--- config.mk ---
export PLATFORM = asap7
export DESIGN_NAME = multi_tap_accumulator
export DESIGN_NICKNAME = d
export VERILOG_FILES = /design/src/rtl/accum_pkg.sv /design/src/rtl/accum_tap.sv /design/src/rtl/multi_tap_accumulator.sv
export SDC_FILE = /design/constraint.sdc
export NUM_CORES = 1
export LEC_CHECK = 0
export BUFFER_PORTS_ARGS = -buffer_cell BUFx2_ASAP7_75t_R
export CORE_MARGIN = 0.5
export CORE_UTILIZATION = 45
export CORNER = BC
export CTS_CLUSTER_DIAMETER = 20
export DETAILED_ROUTE_END_ITERATION = 8
export SETUP_SLACK_MARGIN = 20.0
export SYNTH_ARGS = -nofsm -noshare
export SYNTH_HDL_FRONTEND = slang
export SYNTH_HIERARCHICAL = 1
export SYNTH_MINIMUM_KEEP_SIZE = 0
export SYNTH_SLANG_ARGS = --single-unit
--- constraint.sdc ---
# times in ps, capacitances in fF
create_clock -name clk -period 960 [get_ports clk]
set_input_delay 192 -clock clk [delete_from_list [all_inputs] [get_ports clk]]
set_output_delay 192 -clock clk [all_outputs]
set_load 1 [all_outputs]
--- src/rtl/accum_pkg.sv ---
// Shared definitions for multi_tap_accumulator: tap indices, per-tap contribution
// and width-parametrised saturating add used when ACCUM_SATURATE_EN is defined.
package accum_pkg;

  typedef enum int unsigned {
    TAP_EARLY  = 0,
    TAP_PROMPT = 1,
    TAP_LATE   = 2
  } tap_idx_e;

  // Arithmetic is carried at a fixed wide width and narrowed by the caller,
  // so one function body serves every ACC_W.
  localparam int WIDE_W = 64;
  typedef logic signed [WIDE_W-1:0] wide_t;

  function automatic wide_t tap_contrib(input logic        code_bit,
                                        input logic        mix_sign,
                                        input logic [31:0] mag,
                                        input logic        valid);
    wide_t m;
    m = wide_t'({32'd0, mag});
    if (!valid) return '0;
    return (code_bit == mix_sign) ? m : -m;
  endfunction

  function automatic wide_t rail_hi(input int w);
    return (wide_t'(1) <<< (w - 1)) - wide_t'(1);
  endfunction

  function automatic wide_t rail_lo(input int w);
    return -(wide_t'(1) <<< (w - 1));
  endfunction

  function automatic wide_t sat_add(input wide_t a, input wide_t b, input int w);
    wide_t s;
    s = a + b;
    if (s > rail_hi(w)) return rail_hi(w);
    if (s < rail_lo(w)) return rail_lo(w);
    return s;
  endfunction

  function automatic logic sat_clips(input wide_t a, input wide_t b, input int w);
    wide_t s;
    s = a + b;
    return (s > rail_hi(w)) || (s < rail_lo(w));
  endfunction

endpackage

--- src/rtl/accum_tap.sv ---
// Single-tap integrate-and-dump accumulator with latched result.
// ACCUM_SATURATE_EN selects clamping with a sticky overflow flag; otherwise wraps.
module accum_tap
  import accum_pkg::*;
#(
  parameter int ACC_W = 16,
  parameter int MAG_W = 3
) (
  input  logic                    clk,
  input  logic                    rst,
`ifdef ACCUM_SATURATE_EN
  input  logic                    rd_ack,
  output logic                    overflow,
`endif
  input  logic                    code_bit,
  input  logic                    mix_sign,
  input  logic [MAG_W-1:0]        mag,
  input  logic                    sample_valid,
  input  logic                    dump,
  output logic signed [ACC_W-1:0] result
);

  logic signed [ACC_W-1:0] acc_q, acc_d;
  logic signed [ACC_W-1:0] result_q, result_d;
  wide_t                   base;
  wide_t                   contrib;

`ifdef ACCUM_SATURATE_EN
  logic overflow_q, overflow_d;
  logic clip;
`endif

  always_comb begin
    // A dump restarts the integration from the current sample alone.
    base     = dump ? '0 : wide_t'(acc_q);
    contrib  = tap_contrib(code_bit, mix_sign, 32'(mag), sample_valid);
    result_d = dump ? acc_q : result_q;
`ifdef ACCUM_SATURATE_EN
    acc_d      = ACC_W'(sat_add(base, contrib, ACC_W));
    clip       = sat_clips(base, contrib, ACC_W);
    overflow_d = clip | (overflow_q & ~(rd_ack & ~dump));
`else
    acc_d      = ACC_W'(base + contrib);
`endif
  end

  always_ff @(posedge clk) begin
    if (rst) begin
      acc_q      <= '0;
      result_q   <= '0;
`ifdef ACCUM_SATURATE_EN
      overflow_q <= 1'b0;
`endif
    end else begin
      acc_q      <= acc_d;
      result_q   <= result_d;
`ifdef ACCUM_SATURATE_EN
      overflow_q <= overflow_d;
`endif
    end
  end

  assign result = result_q;
`ifdef ACCUM_SATURATE_EN
  assign overflow = overflow_q;
`endif

endmodule

--- src/rtl/multi_tap_accumulator.sv ---
// Accumulate-and-dump engine for one tracking arm: NUM_TAPS parallel code taps,
// sample counting and read-acknowledge flags. ACCUM_SATURATE_EN enables clamping.
module multi_tap_accumulator
  import accum_pkg::*;
#(
  parameter int NUM_TAPS = 3,
  parameter int ACC_W    = 16,
  parameter int MAG_W    = 3,
  parameter int CNT_W    = 16
) (
  input  logic                      clk,
  input  logic                      rst,
  input  logic [NUM_TAPS-1:0]       code,
  input  logic                      carrier_mix_sign,
  input  logic [MAG_W-1:0]          carrier_mix_mag,
  input  logic                      sample_valid,
  input  logic                      dump_enable,
  input  logic                      rd_ack,
  output logic [NUM_TAPS*ACC_W-1:0] accumulation,
  output logic [CNT_W-1:0]          dump_count,
  output logic                      dump_valid,
  output logic                      new_data,
  output logic                      missed_dump,
  output logic [NUM_TAPS-1:0]       overflow
);

  logic [CNT_W-1:0] cnt_q, cnt_d;
  logic [CNT_W-1:0] dump_count_q, dump_count_d;
  logic             dump_valid_q, dump_valid_d;
  logic             new_data_q, new_data_d;
  logic             missed_dump_q, missed_dump_d;

  for (genvar t = 0; t < NUM_TAPS; t++) begin : g_tap
    accum_tap #(
      .ACC_W(ACC_W),
      .MAG_W(MAG_W)
    ) u_tap (
      .clk         (clk),
      .rst         (rst),
`ifdef ACCUM_SATURATE_EN
      .rd_ack      (rd_ack),
      .overflow    (overflow[t]),
`endif
      .code_bit    (code[t]),
      .mix_sign    (carrier_mix_sign),
      .mag         (carrier_mix_mag),
      .sample_valid(sample_valid),
      .dump        (dump_enable),
      .result      (accumulation[t*ACC_W +: ACC_W])
    );
  end

`ifndef ACCUM_SATURATE_EN
  assign overflow = '0;
`endif

  always_comb begin
    cnt_d = cnt_q;
    if (dump_enable)
      cnt_d = CNT_W'(sample_valid);
    else if (sample_valid && (cnt_q != '1))
      cnt_d = cnt_q + CNT_W'(1);

    dump_count_d = dump_enable ? cnt_q : dump_count_q;
    dump_valid_d = dump_enable;

    // A dump coinciding with rd_ack counts as fresh data, not as a miss.
    new_data_d    = dump_enable | (new_data_q & ~rd_ack);
    missed_dump_d = missed_dump_q;
    if (dump_enable && new_data_q && !rd_ack)
      missed_dump_d = 1'b1;
    else if (rd_ack && !dump_enable)
      missed_dump_d = 1'b0;
  end

  always_ff @(posedge clk) begin
    if (rst) begin
      cnt_q         <= '0;
      dump_count_q  <= '0;
      dump_valid_q  <= 1'b0;
      new_data_q    <= 1'b0;
      missed_dump_q <= 1'b0;
    end else begin
      cnt_q         <= cnt_d;
      dump_count_q  <= dump_count_d;
      dump_valid_q  <= dump_valid_d;
      new_data_q    <= new_data_d;
      missed_dump_q <= missed_dump_d;
    end
  end

  assign dump_count  = dump_count_q;
  assign dump_valid  = dump_valid_q;
  assign new_data    = new_data_q;
  assign missed_dump = missed_dump_q;

endmodule

==> results of run 1 <==
[report_power, final]
part	total, uW	leakage, uW	switching (uW)	internal [uW]
logic	216	0.0688	110	105
clock network	291	0.00662	101	190
registers	272	0.0211	33.0	239
[layout make-up]
| type | instances | area [um^2] |
|---|---|---|
| inverter | 118 | 5.16 |
| fill | 1610 | 153 |
| clock buffer | 26 | 6.21 |
| tie | 3 | 0.131 |
| sequential | 131 | 38.2 |
| tap | 128 | 3.73 |
| timing repair buffer | 82 | 6.08 |
| clock inverter | 6 | 1.28 |
| multi-input combinational | 807 | 88.4 |
[flip-flops by register name, indices dropped and copies added, names as in the netlist]
register            cells
dump_valid              1
cnt_q                  16
new_data                1
dump_count             16
g_tap.u_tap/acc_q      48
missed_dump             1
g_tap.u_tap/result     48
[synthesized netlist by cell type, types with 6 or more instances]
master,count
BUFx2,79
INVx1,118
AO21x1,50
OA211x2,69
OA31x2,9
AOI22x1,6
AND5x1,9
OAI21x1,22
OR2x2,21
OR5x1,6
NAND3x1,15
BUFx3,7
NAND2x1,108
NOR3x1,8
AND3x1,42
AOI211x1,8
NOR2x1,94
OR3x1,36
OR4x1,33
AOI21x1,41
OAI22x1,6
OA21x2,31
AND2x2,44
AO32x1,19
XNOR2x2,62
DFFHQNx1,131
AND4x1,27
[per-layer routing]
metal,share of wire [%],global-route usage [%],vias up
M4,6.9,2.20,50
M7,0,0,-
M6,0,0,0
M2,45,25.0,5554
M1,-,-,4000
M5,1.7,1.72,0
M3,46,18.0,480
[kinds of logic after synthesis]
family	count (synthesis)	synth area share, %
AOI/OAI and AO/OA	283	24.5
other	1	0.0315
adders and majority gates	6	0.726
xor gates and xnor gates	67	7.78
and+or+nand+nor	451	30.8
buffers and inverters	207	8.63
DFF	131	27.6
[worst max-delay path by stage]
| stage | startpoint | endpoint | slack (ps) | cells after the start |
|---|---|---|---|---|
| floorplan | dump_enable | g_tap[0].u_tap/acc_q[6] | 494 | 11 |
| global placement | dump_enable | g_tap[2].u_tap/acc_q[8] | 441 | 9 |
| detailed placement | dump_enable | g_tap[2].u_tap/acc_q[8] | 442 | 9 |
| CTS | dump_enable | g_tap[2].u_tap/acc_q[8] | 506 | 9 |
| global route | dump_enable | g_tap[2].u_tap/acc_q[8] | 498 | 9 |
| finish | dump_enable | g_tap[2].u_tap/acc_q[8] | 497 | 9 |
[through the flow]
| stage | util [%] | instance area [um^2] | setup slack (ps) | hold slack, ps |
|---|---|---|---|---|
| after floorplan | - | 139 | 494 | 42.4 |
| after global placement | 46.9 | 142 | 441 | 44.5 |
| after detailed placement | 46.9 | 142 | 442 | 44.5 |
| after CTS | 49.4 | 149 | 506 | 45.0 |
| after global routing | 49.4 | 149 | 498 | 46.1 |
| final | 49.4 | 149 | 497 | 44.7 |
==> metrics, run 1 <==
via-per-instance ratio=7.75; Mapped Area=139 um^2; fin crit period=463 ps; Final nets=1175; post-synthesis sequential area ratio=27.6%; largest net degree at the start of global routing=65; CP max-delay cell=BUFx3; Cells after Synth=1146; Max IR drop VDD=1.48 mV; Skew-Pair Late Insertion Delay=63 ps; commonest non-fill, non-tap cell in the layout=DFFHQNx1; crit end category=flop; GPL Wtd Cong=0.545; WL M4=186 um; Design Power=779 uW; First-pass DRT Iterations=4; Max Clk Rate=2160 MHz; Synth top area share=27.6%; worst hold path depth=1; GR Overflow Total=0; worst min path class=reg -> reg; # Post-CTS Setup Buffers=0; CP required=just over 1000 ps; fraction of layout cells with a size suffix above 1=32.2%; Layout area overhead=7.63%; Site Rows=64; GRT Overall Usage=9.60%; hpwl dp=1.85 mm; Worst-Margin Slew=165 ps; maxcap violations=0; Routed WL=2.71 mm; dpl cells=~1300; most frequent cells in the layout=DFFHQNx1 (131), INVx1 (118), NAND2x1 (108); Primary FF master, synth=DFFHQNx1; Finish-stage setup viols=0; top cells by area, synth=DFFHQNx1 (28%), XNOR2x2 (7.2%), NAND2x1 (6.8%); hold wc startpoint=cnt_q[15]; Yosys cell types=45; Worst R2R Setup Slack=714 ps; residual DRC count=0; unrepaired setup endpoints after global routing=no; drt first-iter violations=250; crit path cell chain=BUFx5, BUFx3, INVx1, NAND3x1, OR2x2, OA31x2, OA31x2, XNOR2x2, AND2x2; R2R cell count=8; number of port buffers=78; first-pass GRT wire length=4.37 mm; Die Ht=18.6 um; Startpoint Class=primary input; CTS sink cnt=131; hold_buf cts=0; Fin. Hold Viols=0; M3 wire length=roughly 1.2 mm; CTS buffer count=17; most used cell, CP=OA31x2; non-filler instance count after layout=1301; Max Transition Viols Final=0; die footprint=344 um^2; pwr dens=5220 mW/mm^2; CTS tree=built; H-tree levels=4; vias in the first global route=8944; WL/cell=~2.1 um; via count=approximately 10000; Syn Area/Cell=around 0.12 um^2; Root Buffer=BUFx4; Crit Path Max Fanout=60; RR Startpoint=g_tap[0].u_tap/acc_q[0]; Die Width=18.6 um; Routed Antenna Nets=0; Hold EP=cnt_q[15]; delay-heaviest family, CP=buffers and inverters; Longest Clk Path Bufs=2; Slew headroom=between 40% and 50%; CP Buf/Inv Count=3; IO Count=82; area leader, netlist=DFFHQNx1; Fin Clk Skew=5.00 ps; Async SR Flop Fraction=0%; Lkg Pwr=between 0.09 and 0.1 uW; Largest stage delay, worst path=between 60 and 70 ps; wire length on M2=1.23 mm; status=finished clean; Clock transition at path regs=13 ps; CTS resizes=0; reg2reg end=g_tap[0].u_tap/acc_q[6]; ant diodes=0; Synth Warn #=35; Initial Utilization=45.9%; critical path arrival=approximately 510 ps; synthesized flop and latch total=131; CORE AREA=302 um^2; TNS Setup=0 ps; critical path class=in -> reg; Final Cycle Share=about half
(Power assumes the default switching activity.)
==> inputs of run 2 (changes only) <==
==> constraint.sdc (replaced) <==
# times in ps, capacitances in fF
create_clock -name clk -period 460 [get_ports clk]
set_input_delay 92 -clock clk [delete_from_list [all_inputs] [get_ports clk]]
set_output_delay 92 -clock clk [all_outputs]
set_load 1 [all_outputs]
==> metrics, run 2 (synthesis gave the netlist of run 1 again) <==
Multi-input gate area=88.4 um^2 (unchanged); Longest Clk Path Bufs=2 (unchanged); Routed WL=2.69 mm (was 2.71 mm); Startpoint Class=primary input (unchanged); internal power=1020 uW (was 535 uW); Clock transition at path regs=12 ps (was 13 ps); Initial Utilization=45.9% (unchanged); Final nets=1181 (was 1175); Reg power frac=37.0% (was 35.0%); Max Transition Viols Final=0 (unchanged); status=finished clean (unchanged); crit end category=flop (unchanged); fin crit period=a little under 300 ps; hold wc startpoint=cnt_q[15] (unchanged); number of port buffers=78 (unchanged); worst min path class=reg -> reg (unchanged); hpwl dp=1.89 mm (was 1.85 mm); R2R cell count=8 (unchanged); # Post-CTS Setup Buffers=0 (unchanged); Die Width=18.6 um (unchanged); die footprint=344 um^2 (unchanged); CTS tree=built (unchanged); CTS resizes=0 (unchanged); sw power=519 uW (was 244 uW); residual DRC count=0 (unchanged); Crit Path Max Fanout=11 (was 60); Routed Antenna Nets=0 (unchanged); Max IR drop VDD=3.30 mV (was 1.48 mV); CORE AREA=302 um^2 (unchanged); Max Clk Rate=around 3400 MHz; H-tree levels=4 (unchanged); CTS sink cnt=131 (unchanged); hold_buf cts=0 (unchanged); vias in the first global route=9022 (was 8944); clock share of power=33.8% (was 37.4%); critical path arrival=343 ps (was 513 ps); GRT Overall Usage=9.61% (was 9.60%); TNS Setup=0 ps (unchanged); reg2reg end=g_tap[0].u_tap/acc_q[6] (unchanged); Worst-Margin Slew=138 ps (was 165 ps); Finish-stage setup viols=0 (unchanged); Slew headroom=56.9% (was 48.5%); M3 wire length=1.21 mm (was 1.25 mm); most frequent cells in the layout=DFFHQNx1 (131), INVx1 (118), NAND2x1 (108) (unchanged); Site Rows=64 (unchanged); Fin Clk Skew=5.06 ps (was 5.00 ps); wire length on M2=1.24 mm (was 1.23 mm); commonest non-fill, non-tap cell in the layout=DFFHQNx1 (unchanged); Design Power=1540 uW (was 779 uW); WL M4=190 um (was 186 um); ant diodes=0 (unchanged); CTS buffer count=17 (unchanged); Final Cycle Share=64.1%; RR Startpoint=g_tap[0].u_tap/acc_q[0] (unchanged); fraction of layout cells with a size suffix above 1=32.6% (was 32.2%); Skew-Pair Late Insertion Delay=64 ps (was 63 ps); maxcap violations=0 (unchanged); critical path class=in -> reg (unchanged); First-pass DRT Iterations=4 (unchanged); drt first-iter violations=298 (was 250); combinational power share=29.2% (was 27.7%); fill count=1603 (was 1610); CP required=509 ps (was 1010 ps); Lkg Pwr=0.0958 uW (was 0.0966 uW); IO Count=82 (unchanged); Sw Share=33.7% (was 31.3%); first-pass GRT wire length=4.37 mm (unchanged); Layout area overhead=7.42% (was 7.63%); unrepaired setup endpoints after global routing=no (unchanged); Hold EP=cnt_q[15] (unchanged); Fin. Hold Viols=0 (unchanged); WL/cell=2.06 um (was 2.08 um); GR Overflow Total=0 (unchanged); largest net degree at the start of global routing=56 (was 65); Die Ht=18.6 um (unchanged); pwr dens=10300 mW/mm^2 (was 5220 mW/mm^2); Root Buffer=BUFx4 (unchanged); Worst R2R Setup Slack=218 ps (was 714 ps); via-per-instance ratio=7.77 (was 7.75); worst hold path depth=1 (unchanged); GPL Wtd Cong=0.555 (was 0.545); Reg area=38.2 um^2 (unchanged); via count=10200 (was 10100)
-- run 2: power groups by stage --
stage	clock network, uW	registers [uW]	logic, uW
2_1_floorplan	0	540	441
3_3_place_gp	0	582	446
3_5_place_dp	0	582	448
4_1_cts	526	569	449
5_1_grt	542	572	470
6_report	521	569	450
-- run 2: stage by stage --
step           std cells  hold slack (ps)  cell area, um^2  utilization (%)  setup slack (ps)
2_1_floorplan       1148             42.4              139                -              93.9
3_3_place_gp        1275             45.5              142             47.1               104
3_5_place_dp        1275             45.4              142             47.1               102
4_1_cts             1307             45.8              149             49.3               169
5_1_grt             1307             46.7              149             49.3               159
6_report            1307             45.6              149             49.3               165
-- run 2: cell type report --
cell class / instances / share of cell area [%]
clock buffer: 21 / 3.05
inverter: 118 / 3.47
multi-input combinational: 807 / 59.4
timing repair buffer: 88 / 4.47
tap: 128 / 2.51
clock inverter: 11 / 1.39
sequential: 131 / 25.6
tie: 3 / 0.0881
-- run 2: worst max-delay path: stages --
cell	delay, ps
BUFx2	20
XOR2x1	35
NAND3x1	29
AND3x2	28
FAx1	25
OR2x2	24
OA222x2	25
OA21x2	23
OA33x2	27
NAND2x1	8
-- run 2: how the worst max path moves through the flow --
stage	from	end	slack, ps	cells past startpoint
after floorplan	dump_enable	g_tap[0].u_tap/acc_q[6]	94	11
after global placement	carrier_mix_sign	g_tap[2].u_tap/acc_q[6]	104	10
after detailed placement	carrier_mix_sign	g_tap[1].u_tap/acc_q[12]	102	10
after CTS	carrier_mix_sign	g_tap[1].u_tap/acc_q[14]	169	10
after global routing	carrier_mix_sign	g_tap[2].u_tap/acc_q[14]	159	10
final	carrier_mix_sign	g_tap[1].u_tap/acc_q[14]	165	10
-- run 2: routing by layer --
layer | vias to the layer above | part of all wire (%) | GRT usage (%)
M1 | 4015 | - | -
M2 | 5588 | 46 | 25.6
M3 | 511 | 45 | 17.4
M4 | 44 | 7.1 | 2.09
M5 | 0 | 1.7 | 1.99
M6 | 0 | 0 | 0
M7 | - | 0 | 0
==> inputs of run 3 (changes only) <==
--- a/config.mk
+++ b/config.mk
@@ -11,6 +11,7 @@
 export CORNER = BC
 export CTS_CLUSTER_DIAMETER = 20
 export DETAILED_ROUTE_END_ITERATION = 8
+export PLACE_DENSITY = 0.67
 export SETUP_SLACK_MARGIN = 20.0
 export SYNTH_ARGS = -nofsm -noshare
 export SYNTH_HDL_FRONTEND = slang
==> constraint.sdc (replaced) <==
# times in ps, capacitances in fF
create_clock -name clk -period 240 [get_ports clk]
set_input_delay 48 -clock clk [delete_from_list [all_inputs] [get_ports clk]]
set_output_delay 48 -clock clk [all_outputs]
set_load 1 [all_outputs]
==> metrics, run 3 (synthesis gave the netlist of run 1 again) <==
status=finished clean (unchanged); Fin. Hold Viols=0 (unchanged); dpl cells=1462 (was 1275); Fin Clk Skew=5.05 ps (was 5.06 ps); Max Used Layer=M5 (unchanged); delay-heaviest family, CP=compound AO/OA/AOI/OAI gates (was simple AND/OR/NAND/NOR gates); TNS Setup=0 ps (unchanged); First-pass DRT Iterations=4 (unchanged); GPL Wtd Cong=0.567 (was 0.555); Worst R2R Setup Slack=18 ps (was 218 ps); Max IR drop VDD=6.13 mV (was 3.30 mV); worst hold path depth=2 (was 1); Startpoint Class=primary input (unchanged); most frequent cells in the layout=BUFx3 (184), DFFHQNx1 (131), INVx1 (118) (was DFFHQNx1 (131), INVx1 (118), NAND2x1 (108)); CTS sink cnt=131 (unchanged); Root Buffer=BUFx4 (unchanged); unrepaired setup endpoints after global routing=yes (was no); R2R cell count=8 (unchanged); CTS tree=built (unchanged); Layout area overhead=20.8% (was 7.42%); wire length on M2=1.21 mm (was 1.24 mm); Routed Antenna Nets=0 (unchanged); CP Buf/Inv Count=1 (unchanged); drt first-iter violations=215 (was 298); Die Width=18.6 um (unchanged); Lkg Pwr=0.116 uW (was 0.0958 uW); maxcap violations=0 (unchanged); Die Ht=18.6 um (unchanged); commonest non-fill, non-tap cell in the layout=BUFx3 (was DFFHQNx1); ant diodes=0 (unchanged); Final nets=1374 (was 1181); Design Power=3110 uW (was 1540 uW); Longest Clk Path Bufs=2 (unchanged); Site Rows=64 (unchanged); Max Clk Rate=4500 MHz; RR Startpoint=g_tap[0].u_tap/acc_q[0] (unchanged); Worst-Margin Slew=109 ps (was 138 ps); IO Count=82 (unchanged); fill count=1611 (was 1603); CORE AREA=302 um^2 (unchanged); Hold EP=g_tap[0].u_tap/acc_q[3] (was cnt_q[15]); via count=10900 (was 10200); largest net degree at the start of global routing=48 (was 56); GR Overflow Total=0 (unchanged); fin crit period=roughly 220 ps; Largest stage delay, worst path=29 ps (was 35 ps); via-per-instance ratio=7.28 (was 7.77); Final Cycle Share=92.6%; non-filler instance count after layout=1500 (was 1307); WL/cell=1.87 um (was 2.06 um); CP startpoint=carrier_mix_sign (unchanged); crit path cell chain=BUFx6f, XOR2x1, AO21x1, AND3x4, FAx1, AND3x1, OA222x2, OA21x2, XNOR2x2, AND2x2 (was BUFx2, XOR2x1, NAND3x1, AND3x2, FAx1, OR2x2, OA222x2, OA21x2, OA33x2, NAND2x1); residual DRC count=0 (unchanged); Finish-stage setup viols=0 (unchanged); fraction of layout cells with a size suffix above 1=42.9% (was 32.6%); Initial Utilization=45.9% (unchanged); Slew headroom=65.8% (was 56.9%); CP required=291 ps (was 509 ps); Clock transition at path regs=12 ps (about the same); number of port buffers=78 (unchanged); reg2reg end=g_tap[0].u_tap/acc_q[6] (unchanged); crit end category=flop (unchanged); CTS buffer count=17 (unchanged); M3 wire length=1.29 mm (was 1.21 mm); critical path class=in -> reg (unchanged); pwr dens=18600 mW/mm^2 (was 10300 mW/mm^2); GRT Overall Usage=10.0% (was 9.61%); WL M4=231 um (was 190 um); H-tree levels=4 (unchanged); Max Transition Viols Final=0 (unchanged); Routed WL=2.80 mm (was 2.69 mm); hpwl dp=2.10 mm (was 1.89 mm); worst min path class=in -> reg (was reg -> reg); die footprint=344 um^2 (unchanged); first-pass GRT wire length=4.57 mm (was 4.37 mm); Crit Path Max Fanout=6 (was 11); CP max-delay cell=OA222x2 (was XOR2x1); critical path arrival=273 ps (was 343 ps); Skew-Pair Late Insertion Delay=63 ps (was 64 ps); vias in the first global route=9821 (was 9022); hold wc startpoint=rst (was cnt_q[15])
## run 3: changes by cell type in the layout (fill, tap and decap cells not counted), sizes merged
cell,delta
BUF,+194
CKINVDC,-2
INV,+1
## run 3: what timing repair did
action	in CTS	in global routing
resized for setup	5	3
pin swaps	12	17
setup buffers	3	3
hold buffers	0	0
endpoints found under the setup margin	19	14
## run 3: per-layer routing
layer | vias up | global-route usage (%)
M6 | 0 | 0
M2 | 5928 | 25.4
M3 | 543 | 18.8
M5 | 0 | 2.24
M1 | 4397 | -
M4 | 48 | 2.42
M7 | - | 0
## run 3: area by class of cell
cell class / instances / area (um^2) / share of cell area (%)
Multi-Input combinational cell: 807 / 89.6 / 53.5
Sequential cell: 131 / 38.2 / 22.8
Timing Repair Buffer: 281 / 24.7 / 14.7
Inverter: 118 / 5.16 / 3.08
Clock buffer: 22 / 4.67 / 2.78
Tap cell: 128 / 3.73 / 2.23
Clock inverter: 10 / 1.43 / 0.853
Tie cell: 3 / 0.131 / 0.0783
## run 3: metrics by stage
stage / hold WS, ps / cell area (um^2) / util (%) / setup WS (ps)
4_1_cts: 4.01 / 167 / 55.3 / 16.7
3_5_place_dp: 44.3 / 161 / 53.1 / -57.0
3_3_place_gp: 44.2 / 161 / 53.1 / -55.7
5_1_grt: 3.48 / 168 / 55.4 / 13.1
6_report: 6.00 / 168 / 55.4 / 17.8
2_1_floorplan: 42.4 / 142 / - / -24.5
## run 3: report_power, final
group	switching (uW)	internal, uW	total [uW]	leakage (uW)
sequential	95.7	958	1050	0.0211
combinational	516	560	1080	0.0895
clock	400	578	979	0.00528
## run 3: worst max path at each step
stage / endpoint / cells after the start / slack (ps)
after CTS: g_tap[0].u_tap/acc_q[6] / 8 / 17
final: g_tap[1].u_tap/acc_q[6] / 10 / 18
after detailed placement: g_tap[0].u_tap/acc_q[6] / 10 / -57
after global placement: g_tap[1].u_tap/acc_q[6] / 10 / -56
after global routing: g_tap[0].u_tap/acc_q[6] / 8 / 13
after floorplan: g_tap[0].u_tap/acc_q[6] / 11 / -25
